`src/rtl/fewcore_pkg.sv`:
```
// Shared definitions for the fewcore hazard/forwarding logic and the execute-stage operand mux.
// Stage records carry a fixed-width rd field so one record type serves every register-file size.
package fewcore_pkg;

  // Forward select value meaning "take the operand from the register file".
  localparam int FWD_RF = 0;

  // Widest register index a stage record can hold (up to 256 architectural registers).
  localparam int FC_RD_W = 8;

  typedef struct packed {
    logic               valid;
    logic [FC_RD_W-1:0] rd;
    logic               is_load;
  } stage_rec_t;

  // Selects span 0 (register file) plus one code per tracked stage.
  function automatic int sel_width(input int stages);
    return (stages < 1) ? 1 : $clog2(stages + 1);
  endfunction

  // A record supplies source index src when it is live and targets that register.
  function automatic logic rec_matches(input stage_rec_t rec, input logic [FC_RD_W-1:0] src);
    return rec.valid && (rec.rd == src);
  endfunction

endpackage

```
`src/rtl/fewcore_fwd_match.sv`:
```
// Priority match of one source register index against all tracked stage records.
// The youngest (lowest-numbered) live stage writing the source wins; x0 never matches.
module fewcore_fwd_match
  import fewcore_pkg::*;
#(
  parameter int STAGES = 2,
  parameter int ADDR_W = 5,
  parameter int SEL_W  = 2
) (
  input  logic [ADDR_W-1:0]      src,
  input  stage_rec_t [STAGES-1:0] recs,
  output logic [SEL_W-1:0]       sel,
  output logic                   hit_is_load
);

  logic [FC_RD_W-1:0] src_ext;

  assign src_ext = FC_RD_W'(src);

  // Scan oldest to youngest so the youngest match is the last one written.
  always_comb begin
    sel         = SEL_W'(FWD_RF);
    hit_is_load = 1'b0;
    if (src != '0) begin
      for (int k = STAGES - 1; k >= 0; k--) begin
        if (rec_matches(recs[k], src_ext)) begin
          sel         = SEL_W'(k + 1);
          hit_is_load = recs[k].is_load;
        end
      end
    end
  end

endmodule

```
`src/rtl/fewcore_scoreboard.sv`:
```
// Hazard/forwarding unit: tracks rd of every in-flight instruction over STAGES stages and
// produces per-operand forward selects, a load-use stall, a busy vector and a stall counter.
module fewcore_scoreboard
  import fewcore_pkg::*;
#(
  parameter int NREGS      = 32,
  parameter int ADDR_W     = 5,
  parameter int STAGES     = 2,
  parameter int LOAD_READY = 2,
  parameter int CNT_W      = 16,
  localparam int SEL_W     = sel_width(STAGES)
) (
  input  logic              clk,
  input  logic              reset,
  input  logic              issue_valid,
  input  logic [ADDR_W-1:0] issue_rd,
  input  logic              issue_rd_we,
  input  logic              issue_is_load,
  input  logic [ADDR_W-1:0] issue_rs1,
  input  logic [ADDR_W-1:0] issue_rs2,
  input  logic              flush,
  output logic              stall,
  output logic [SEL_W-1:0]  fwd_sel_rs1,
  output logic [SEL_W-1:0]  fwd_sel_rs2,
  output logic [NREGS-1:0]  busy,
  output logic [CNT_W-1:0]  stall_count
);

  // Index 0 is stage 1 (execute); index STAGES-1 is the retire stage.
  stage_rec_t [STAGES-1:0] stage_q;
  stage_rec_t              issue_rec;
  logic [CNT_W-1:0]        count_q;
  logic                    rs1_is_load;
  logic                    rs2_is_load;
  logic                    rs1_load_use;
  logic                    rs2_load_use;

  fewcore_fwd_match #(
    .STAGES (STAGES),
    .ADDR_W (ADDR_W),
    .SEL_W  (SEL_W)
  ) u_match_rs1 (
    .src         (issue_rs1),
    .recs        (stage_q),
    .sel         (fwd_sel_rs1),
    .hit_is_load (rs1_is_load)
  );

  fewcore_fwd_match #(
    .STAGES (STAGES),
    .ADDR_W (ADDR_W),
    .SEL_W  (SEL_W)
  ) u_match_rs2 (
    .src         (issue_rs2),
    .recs        (stage_q),
    .sel         (fwd_sel_rs2),
    .hit_is_load (rs2_is_load)
  );

  // A load still short of LOAD_READY has no data yet; a younger ALU match already shadowed it.
  always_comb begin
    rs1_load_use = rs1_is_load && (fwd_sel_rs1 != '0) && (int'(fwd_sel_rs1) < LOAD_READY);
    rs2_load_use = rs2_is_load && (fwd_sel_rs2 != '0) && (int'(fwd_sel_rs2) < LOAD_READY);
    stall        = issue_valid && !flush && (rs1_load_use || rs2_load_use);
  end

  // x0 writers, bubbles, stalled and flushed issues all enter stage 1 as invalid records.
  always_comb begin
    issue_rec = '{
      valid:   issue_valid && issue_rd_we && (issue_rd != '0) && !stall && !flush,
      rd:      FC_RD_W'(issue_rd),
      is_load: issue_is_load
    };
  end

  always_ff @(posedge clk) begin
    if (!reset) begin
      stage_q <= '0;
    end else begin
      for (int k = STAGES - 1; k > 0; k--) begin
        stage_q[k] <= stage_q[k-1];
      end
      stage_q[0] <= issue_rec;
    end
  end

  always_ff @(posedge clk) begin
    if (!reset) begin
      count_q <= '0;
    end else if (stall && (count_q != '1)) begin
      count_q <= count_q + 1'b1;
    end
  end

  assign stall_count = count_q;

  always_comb begin
    busy = '0;
    for (int k = 0; k < STAGES; k++) begin
      if (stage_q[k].valid) begin
        busy[ADDR_W'(stage_q[k].rd)] = 1'b1;
      end
    end
    busy[0] = 1'b0;
  end

endmodule

```
`config.mk`:
```
export PLATFORM = asap7
export DESIGN_NAME = fewcore_scoreboard
export DESIGN_NICKNAME = d
export VERILOG_FILES = /design/src/rtl/fewcore_pkg.sv /design/src/rtl/fewcore_fwd_match.sv /design/src/rtl/fewcore_scoreboard.sv
export SDC_FILE = /design/constraint.sdc
export NUM_CORES = 1
export LEC_CHECK = 0
export BUFFER_PORTS_ARGS = -buffer_cell BUFx4_ASAP7_75t_R
export CORE_MARGIN = 0.75
export CORE_UTILIZATION = 40
export CORNER = BC
export CTS_CLUSTER_DIAMETER = 8
export CTS_CLUSTER_SIZE = 12
export DETAILED_ROUTE_END_ITERATION = 8
export PLACE_DENSITY = 0.65
export RECOVER_POWER = 100
export SLEW_MARGIN = 10
export SYNTH_ARGS = -nofsm -noshare
export SYNTH_HDL_FRONTEND = slang
export SYNTH_HIERARCHICAL = 1
export SYNTH_MINIMUM_KEEP_SIZE = 0
export SYNTH_SLANG_ARGS = --single-unit
```
`constraint.sdc`:
```
# times in ps, capacitances in fF
create_clock -name clk -period 645 [get_ports clk]
set_input_delay 96.75 -clock clk [delete_from_list [all_inputs] [get_ports clk]]
set_output_delay 96.75 -clock clk [all_outputs]
set_load 3 [all_outputs]
```
==> results of run 1 <==
==> logic make-up after synthesis <==
| group | count (synthesis) | share of synthesized area, % |
|---|---|---|
| AND/OR/NAND/NOR | 114 | 34.6 |
| AO/OA/AOI/OAI | 53 | 20.1 |
| buffers and inverters | 53 | 7.65 |
| flip-flops | 30 | 26.7 |
| XOR/XNOR | 22 | 10.9 |
| other | 1 | 0.133 |
==> stage by stage <==
stage | instance area (sq um) | setup WS [ps] | instances
2_1_floorplan | 33.3 | 277 | 285
3_3_place_gp | 42.1 | 251 | 417
3_5_place_dp | 42.1 | 250 | 417
4_1_cts | 42.9 | 238 | 425
5_1_grt | 42.7 | 229 | 425
6_report | 42.7 | 238 | 425
==> sequential cells by signal (all words and copies together) (netlist names) <==
register / flops
stage_q: 14
stall_count: 16
==> cell type report <==
cell class / count / share of cell area, %
multi-input cells: 189 / 49.9
flip-flops and latches: 30 / 20.5
repair buffers: 72 / 17.1
inverters: 47 / 4.81
well taps: 66 / 4.51
clock buffers: 8 / 1.84
tie cells: 13 / 1.33
==> power by group through the flow <==
stage	clock, mW	combinational, mW	sequential (mW)
after floorplan	0	0.0171	0.0748
after global routing	0.0529	0.0251	0.0724
after detailed placement	0	0.0241	0.0750
after global placement	0	0.0241	0.0749
after CTS	0.0511	0.0241	0.0723
final	0.0503	0.0241	0.0723
==> worst max-delay path, stage by stage (launching register included) <==
cell	delay [ps]
DFFHQNx1	54
INVx1	31
XOR2x1	24
OR5x1	43
OA211x2	26
OA21x2	17
AO33x2	38
AND2x2	19
BUFx4	19
==> final timing paths <==
check / start / endpoint / slack (ps) / cells after the start
max: stage_q[5]$_SDFF_PN0_ / stall / 238 / 8
min: stall_count[2]$_SDFFE_PN0P_ / stall_count[2]$_SDFFE_PN0P_ / 39 / 1
max reg2reg: stage_q[5]$_SDFF_PN0_ / stall_count[14]$_SDFFE_PN0P_ / 301 / 10
min reg2reg: stall_count[2]$_SDFFE_PN0P_ / stall_count[2]$_SDFFE_PN0P_ / 39 / 1
==> metal layers <==
layer / GRT usage [%] / up-vias / routed length (microns)
M1: - / 1142 / -
M2: 17.7 / 1478 / 290
M3: 17.6 / 166 / 368
M4: 3.07 / 39 / 76
M5: 1.86 / 0 / 26
M6: 0 / 0 / 0
M7: 0 / - / 0
==> cell usage after synthesis <==
cell	instances
AND4x1	3
OAI21x1	1
OR3x1	6
NOR2x1	9
BUFx2	6
AO22x1	31
AND5x1	12
AO33x2	1
XNOR2x2	12
OA211x2	6
OR3x2	2
AND3x1	29
OR4x1	9
AND5x2	1
OA21x2	2
INVx2	1
AND2x2	23
AO31x2	1
NOR3x1	4
XOR2x2	8
TIELOx1	1
INVx1	46
AOI21x1	2
NAND2x1	2
OR2x2	3
AO21x1	8
OR5x1	6
DFFHQNx1	30
OR4x2	3
OR2x4	2
XOR2x1	2
AOI211x1	1
==> impl_metrics.yaml, run 1 <==
status:
  outcome: "complete, no violations"
floorplan:
  row_count: 33
  chipWidth_microns: 10.6
  initial_utilization_pct: 40.8
  floorplan.die_area_sq_um: 111
  die_h_microns: 10.6
  io_pins: 74
  fp.coreArea_sq_um: 80.4
logic_synthesis:
  synth_seq_area_share_pct: 26.7
  number_of_distinct_library_cell_variants_in_the_gate_level_netlist_after_synthesis: 32
  ys.warnings.count: 34
  post_synth_main_area_contributors: "DFFHQNx1 27%, AO22x1 12%, AND3x1 7.7%"
  dominant_cell_type_by_area_after_synthesis: "DFFHQNx1"
  netlist_instances: 273
  syn-cell-area_sq_um: 32.8
  ys_seq_elements: 30
  post_synth.cell_area_avg_sq_um: 0.120
  synth_top_area_share_pct: 26.7
layout:
  final_common_cell: "BUFx4"
  layout-drive-gt1-share_pct: 39.8
  final_net_count: 379
  post-route-util_pct: 53.1
  nFillCells: 455
  insertedDiodeCount: 0
  syn2layout_area_growth_pct: 30.3
  register_area_sq_um: 8.75
  multi_input_comb_area_sq_um: 21.3
  most_frequent_cells_in_the_layout: "71 x BUFx4, 47 x INVx1, 31 x AO22x1, 30 x DFFHQNx1, 29 x AND3x1"
pwr:
  internal_power_mw: 0.111
  power.density_cell_area_nw_per_um2: 3440
  clockPowerShare_pct: 34.3
  p_seq_share_pct: 49.3
  vdd_drop_max_mv: 0.999
  power_switching_share_pct: 24.6
  p_comb_share_pct: 16.4
  p_leak_nw: 28.7
  fin_total_pwr_mw: 0.147
  net-switching-power_mw: 0.0361
min_path:
  timing.hold.worst.class: "register to register"
global_route:
  globalRoute.totalOverflow: 0
  first_global_vias: 2702
  largest_net_degree_at_the_start_of_global_routing: 34
  grt_first_pass_wirelength_microns: 1230
  global_route.usage.total_pct: 8.32
placement:
  buffer_ports.inserted: 72
  routabilityCongestion: 0.560
  place.detailed.hpwl_microns: 593
timing:
  finalClockSkew_ps: 2.86
  relSlewSlack_pct: 75.1
  fin_worst_hold_slack_ps: 38.7
  post-route-period-util_pct: 63.1
  tns_ps: 0
  period_minus_slack_ps: 407
  timing.final.hold_violations: 0
  timing_max_transition_violations_final: 0
  timing_worst_slew_pin_value_ps: 79.6
  fmax_mhz: 2460
  rsz0062_at_grt: "false"
  setup-violations-final: 0
detailed_routing:
  drt_pass1_iterations: 3
  antenna_left: 0
  dr_total_vias: 2825
  routed_wirelength_microns: 761
  viasPerCell: 6.65
  drc_errors: 0
  wl_per_cell_microns: 1.79
  detailedRoute.firstIterationViolations: 109
setup_path:
  worstSetupPathType: "register to output port"
  cp_max_fo: 7
  cp_data_arrival_time_ps: 310
  worst_path_required_time_ps: 548
  critical_path.startpoint_type: "register"
  crit_path_end_kind: "output port"
clocking:
  clk_pin_slew_ps: 21
  cts_resized: 0
  cts.htree.levels: 2
  clock-root-buffer: "BUFx2"
  cts.sink_count: 30
  cts_tree: "built"
  ctsHoldBuffers: 0
  cts_inserted_buffers: 5
  cts_setup_buffers: 0
  maximum_buffer_depth_of_the_clock_tree: 2
  clk-insertion-delay-late_ps: 36
run:
  cap_viol_max_count: 0
No activity file was read; power rests on OpenSTA's default activity.
==> inputs of run 2 (changes only) <==
ABC_AREA = 1   (was not set)
PLACE_DENSITY = 0.66   (was 0.65)
clock period = 350 ps   (was 645 ps; I/O delays follow)
==> impl_metrics.yaml, run 2 <==
logic_synthesis:
  post_synth.cell_area_avg_sq_um: 0.121
  dominant_cell_type_by_area_after_synthesis: "DFFHQNx1"
  synth.most_common_cell: "NOR2x1"
  number_of_distinct_library_cell_variants_in_the_gate_level_netlist_after_synthesis: 26
  synth_seq_area_share_pct: 21.1
  post_synth_main_area_contributors: "DFFHQNx1 21%, NOR2x1 10%, AO22x1 9.8%"
  postSynth.asyncResetShare_pct: 0
  ys_seq_elements: 30
  synth_top_area_share_pct: 21.1
  netlist_instances: 342
  netlist_top_cells_count: "48 x NOR2x1, 42 x INVx1, 37 x NAND2x1, 31 x AO22x1, 30 x DFFHQNx1"
  ys.flop_type: "DFFHQNx1"
  syn-cell-area_sq_um: 41.5
  ys.warnings.count: 34
floorplan:
  chipWidth_microns: 11.7
  row_count: 37
  die_h_microns: 11.7
  floorplan.die_area_sq_um: 137
  fp.coreArea_sq_um: 101
  initial_utilization_pct: 40.9
  io_pins: 74
clocking:
  cts_setup_buffers: 0
  maximum_buffer_depth_of_the_clock_tree: 2
  cts.sink_count: 30
  cts_inserted_buffers: 5
  clk_pin_slew_ps: 24
  cts_tree: "built"
  cts.htree.levels: 2
  clock-root-buffer: "BUFx2"
  clk-insertion-delay-late_ps: 38
global_route:
  first_global_vias: 2956
  globalRoute.totalOverflow: 0
  grt_first_pass_wirelength_microns: 1350
  largest_net_degree_at_the_start_of_global_routing: 14
  global_route.usage.total_pct: 7.65
timing:
  period_minus_slack_ps: 336
  timing_max_transition_violations_final: 0
  postLayoutSetupSlackWorst_ps: 13.9
  timing.final.hold_violations: 0
  timing_worst_slew_pin_value_ps: 113
  relSlewSlack_pct: 64.6
  tns_ps: 0
  fmax_mhz: 2980
  rsz0062_at_grt: "false"
  setup-violations-final: 0
  fin_worst_hold_slack_ps: 28.5
  finalClockSkew_ps: 3.14
  post-route-period-util_pct: 96.0
placement:
  placement.setup.worst_slack_ps: 44.2
  post_dp_cell_area_sq_um: 50.9
  dpl.cell_count: 496
  buffer_ports.inserted: 72
  routabilityCongestion: 0.551
  place.detailed.hpwl_microns: 713
layout:
  layout-drive-gt1-share_pct: 34.2
  register_area_sq_um: 8.75
  nFillCells: 572
  final_net_count: 450
  final_common_cell: "BUFx4"
  largest_register_ff_count: 16
  layoutNonFillerInstCount: 504
  post-route-util_pct: 51.1
  most_frequent_cells_in_the_layout: "71 x BUFx4, 49 x NOR2x1, 45 x INVx1, 39 x NAND2x1, 31 x AO22x1"
  insertedDiodeCount: 0
  multi_input_comb_area_sq_um: 29.5
  design_area_sq_um: 51.8
  syn2layout_area_growth_pct: 24.9
detailed_routing:
  dr_total_vias: 2983
  detailedRoute.firstIterationViolations: 28
  wl_per_cell_microns: 1.67
  drt_pass1_iterations: 2
  viasPerCell: 5.92
  antenna_left: 0
  drc_errors: 0
  routed_wirelength_microns: 841
run:
  cap_viol_max_count: 0
setup_path:
  worst_path_required_time_ps: 378
  regToRegStartpoint: "stage_q[4]$_SDFF_PN0_"
  ff2ff_path_depth: 13
  timing.rr.end: "stall_count[0]$_SDFFE_PN0P_"
  cp_data_arrival_time_ps: 364
  crit_path_end_kind: "register"
  worstSetupPathType: "register to register"
  setup.reg_to_reg.worst_slack_ps: 14
  cp_max_fo: 13
  critical_path.startpoint_type: "register"
pwr:
  power.density_cell_area_nw_per_um2: 6270
  vdd_drop_max_mv: 2.86
  p_leak_nw: 33.1
  fin_total_pwr_mw: 0.325
min_path:
  hold_start: "issue_is_load"
  timing.hold.worst.class: "input port to register"
  hold_path_end: "stage_q[0]$_SDFF_PN0_"
  worstHoldPathCells: 2
status:
  outcome: "complete, no violations"
[run 2: layer usage]
| metal | track usage [%] | vias up | wire length (microns) |
|---|---|---|---|
| M5 | 1.69 | 0 | 18 |
| M6 | 0 | 0 | 0 |
| M2 | 16.6 | 1566 | 334 |
| M3 | 16.6 | 134 | 423 |
| M7 | 0 | - | 0 |
| M1 | - | 1250 | - |
| M4 | 1.98 | 33 | 65 |
[run 2: worst max-delay path by stage]
stage	from	to	slack, ps
after global placement	stage_q[5]$_SDFF_PN0_	stall_count[13]$_SDFFE_PN0P_	49
after floorplan	stage_q[5]$_SDFF_PN0_	stall_count[10]$_SDFFE_PN0P_	69
after CTS	stage_q[5]$_SDFF_PN0_	stall	11
after global routing	stage_q[4]$_SDFF_PN0_	stall_count[0]$_SDFFE_PN0P_	1
after detailed placement	stage_q[5]$_SDFF_PN0_	stall_count[14]$_SDFFE_PN0P_	44
final	stage_q[4]$_SDFF_PN0_	stall_count[0]$_SDFFE_PN0P_	14
[run 2: cell families after synthesis]
kind of cell    synth area share [%]
other cells                    0.105
compound gates                  18.9
xor+xnor                        8.85
flops                           21.1
buf+inv                         7.38
simple gates                    43.7
[run 2: final cells by class]
type | count | share of cell area [%]
multi-input cells | 255 | 56.9
repair buffers | 73 | 14.3
clock buffers | 8 | 2.22
flip-flops and latches | 30 | 16.9
well taps | 74 | 4.16
tie cells | 13 | 1.10
inverters | 51 | 4.47
[run 2: repair_timing]
action,in CTS,in global routing
setup endpoints to repair,0,1
gates resized for setup,0,1
hold buffers,0,0
[run 2: critical path: stages (launching register included)]
cell and delay (ps):
DFFHQNx1 54, INVx1 26, INVx1 18, NAND2x1 13, NAND2x2 9, NOR2x1 14
NAND3x1 23, AND2x2 21, INVx1 10, NAND3x1 14, AOI21x1 16, NAND2x1 56
XOR2x2 40, NOR2x1 7
[run 2: where the power goes]
part	switching, mW	internal [mW]
Sequential	0.00320	0.130
Clock	0.0495	0.0830
Combinational	0.0335	0.0252
==> inputs of run 3 (changes only) <==
CORE_ASPECT_RATIO = 0.75   (was not set)
==> impl_metrics.yaml, run 3 (same netlist as run 2, synthesis figures left out) <==
placement:
  placement.setup.worst_slack_ps: 47.2
  dpl.cell_count: 486
  post_dp_cell_area_sq_um: 50.6
  routabilityCongestion: 0.564
  buffer_ports.inserted: 72
  place.detailed.hpwl_microns: 712
clocking:
  cts_inserted_buffers: 5
  clock-root-buffer: "BUFx4"
  cts.htree.levels: 2
  cts.sink_count: 30
  maximum_buffer_depth_of_the_clock_tree: 2
  clk_pin_slew_ps: 16
  cts_tree: "built"
  clk-insertion-delay-late_ps: 41
layout:
  final_net_count: 450
  layout-drive-gt1-share_pct: 34.9
  layoutNonFillerInstCount: 494
  syn2layout_area_growth_pct: 24.1
  design_area_sq_um: 51.5
  final_common_cell: "BUFx4"
  insertedDiodeCount: 0
  post-route-util_pct: 50.9
  most_frequent_cells_in_the_layout: "76 x BUFx4, 48 x NOR2x1, 43 x INVx1, 39 x NAND2x1, 31 x AO22x1"
  largest_register_ff_count: 16
setup_path:
  path_buf_inv: 3
  critical_path.startpoint_type: "register"
  worstSetupPathType: "register to output port"
  ff2ff_path_depth: 15
  max_stage_delay_ps: 50
  critical-path-top-delay-family: "simple AND/OR/NAND/NOR gates"
  cp_data_arrival_time_ps: 279
  crit_path_cell_trace: "INVx1, XOR2x1, NOR2x2, NAND2x2, NOR2x2, NAND3x1, NAND2x2, NAND2x1, NOR2x1, INVx1, AOI21x1, BUFx4"
  worst_path_required_time_ps: 298
  cp_max_fo: 6
  timing.critical_path.depth: 12
  regToRegStartpoint: "stage_q[3]$_SDFF_PN0_"
  cp-startpoint: "stage_q[3]$_SDFF_PN0_"
  critical_path.slowest_cell: "DFFHQNx1"
  crit_path_end_kind: "output port"
pwr:
  vdd_drop_max_mv: 2.25
  power.density_cell_area_nw_per_um2: 6150
  p_leak_nw: 33.2
min_path:
  worstHoldPathCells: 2
  timing.hold.worst.class: "input port to register"
  hold_start: "issue_is_load"
status:
  outcome: "complete, no violations"
timing:
  period_minus_slack_ps: 331
  rsz0062_at_grt: "false"
  tns_ps: 0
  timing_max_transition_violations_final: 0
  postLayoutSetupSlackWorst_ps: 18.7
  timing_worst_slew_pin_value_ps: 174
  relSlewSlack_pct: 45.5
  finalClockSkew_ps: 2.02
  fmax_mhz: 3020
  setup-violations-final: 0
  post-route-period-util_pct: 94.7
  timing.final.hold_violations: 0
detailed_routing:
  viasPerCell: 6.18
  wl_per_cell_microns: 1.73
  antenna_left: 0
  routed_wirelength_microns: 853
  detailedRoute.firstIterationViolations: 39
  drt_pass1_iterations: 2
  drc_errors: 0
  dr_total_vias: 3055
floorplan:
  floorplan.die_area_sq_um: 137
  io_pins: 74
  row_count: 32
  die_h_microns: 10.3
  initial_utilization_pct: 41.0
  fp.coreArea_sq_um: 101
  chipWidth_microns: 13.3
global_route:
  first_global_vias: 2828
  globalRoute.totalOverflow: 0
  largest_net_degree_at_the_start_of_global_routing: 20
  grt_first_pass_wirelength_microns: 1370
  global_route.usage.total_pct: 7.78
run:
  cap_viol_max_count: 0
run 3: layer usage:
metal	global-route usage (%)	wire [microns]
M3	13.7	372
M6	0	0
M7	0	0
M2	20.2	395
M5	1.87	17
M4	2.15	66
run 3: cell type report:
cell class | instances | area, sq um
sequential | 30 | 8.75
tap | 64 | 1.87
clock inverter | 1 | 0.0729
clock buffer | 7 | 0.977
fill | 565 | 49.7
timing repair buffer | 73 | 7.39
tie | 13 | 0.569
inverter | 51 | 2.35
multi-input combinational | 255 | 29.5
run 3: per-stage QoR:
stage | hold WS, ps | power (mW)
3_3_place_gp | 37.0 | 0.198
3_5_place_dp | 37.5 | 0.198
2_1_floorplan | 36.1 | 0.182
4_1_cts | 27.4 | 0.318
6_report | 27.4 | 0.316
5_1_grt | 26.2 | 0.324
run 3: power breakdown:
part           internal, mW  leakage (nW)  switching [mW]
registers             0.131          4.90         0.00325
logic                0.0251          27.4          0.0341
clock network        0.0739         0.886          0.0491
run 3: worst paths after layout:
path,endpoint,slack (ps)
worst max-delay path,stall,19
worst min-delay path,stage_q[0]$_SDFF_PN0_,27
worst max register to register,stall_count[6]$_SDFFE_PN0P_,33
worst min register to register,stage_q[19]$_SDFF_PN0_,37
run 3: timing repair:
action                                  CTS  global route
endpoints found under the setup margin    0             1
gates resized for setup                   0             2
hold buffers                              0             0
setup buffers                             0             0
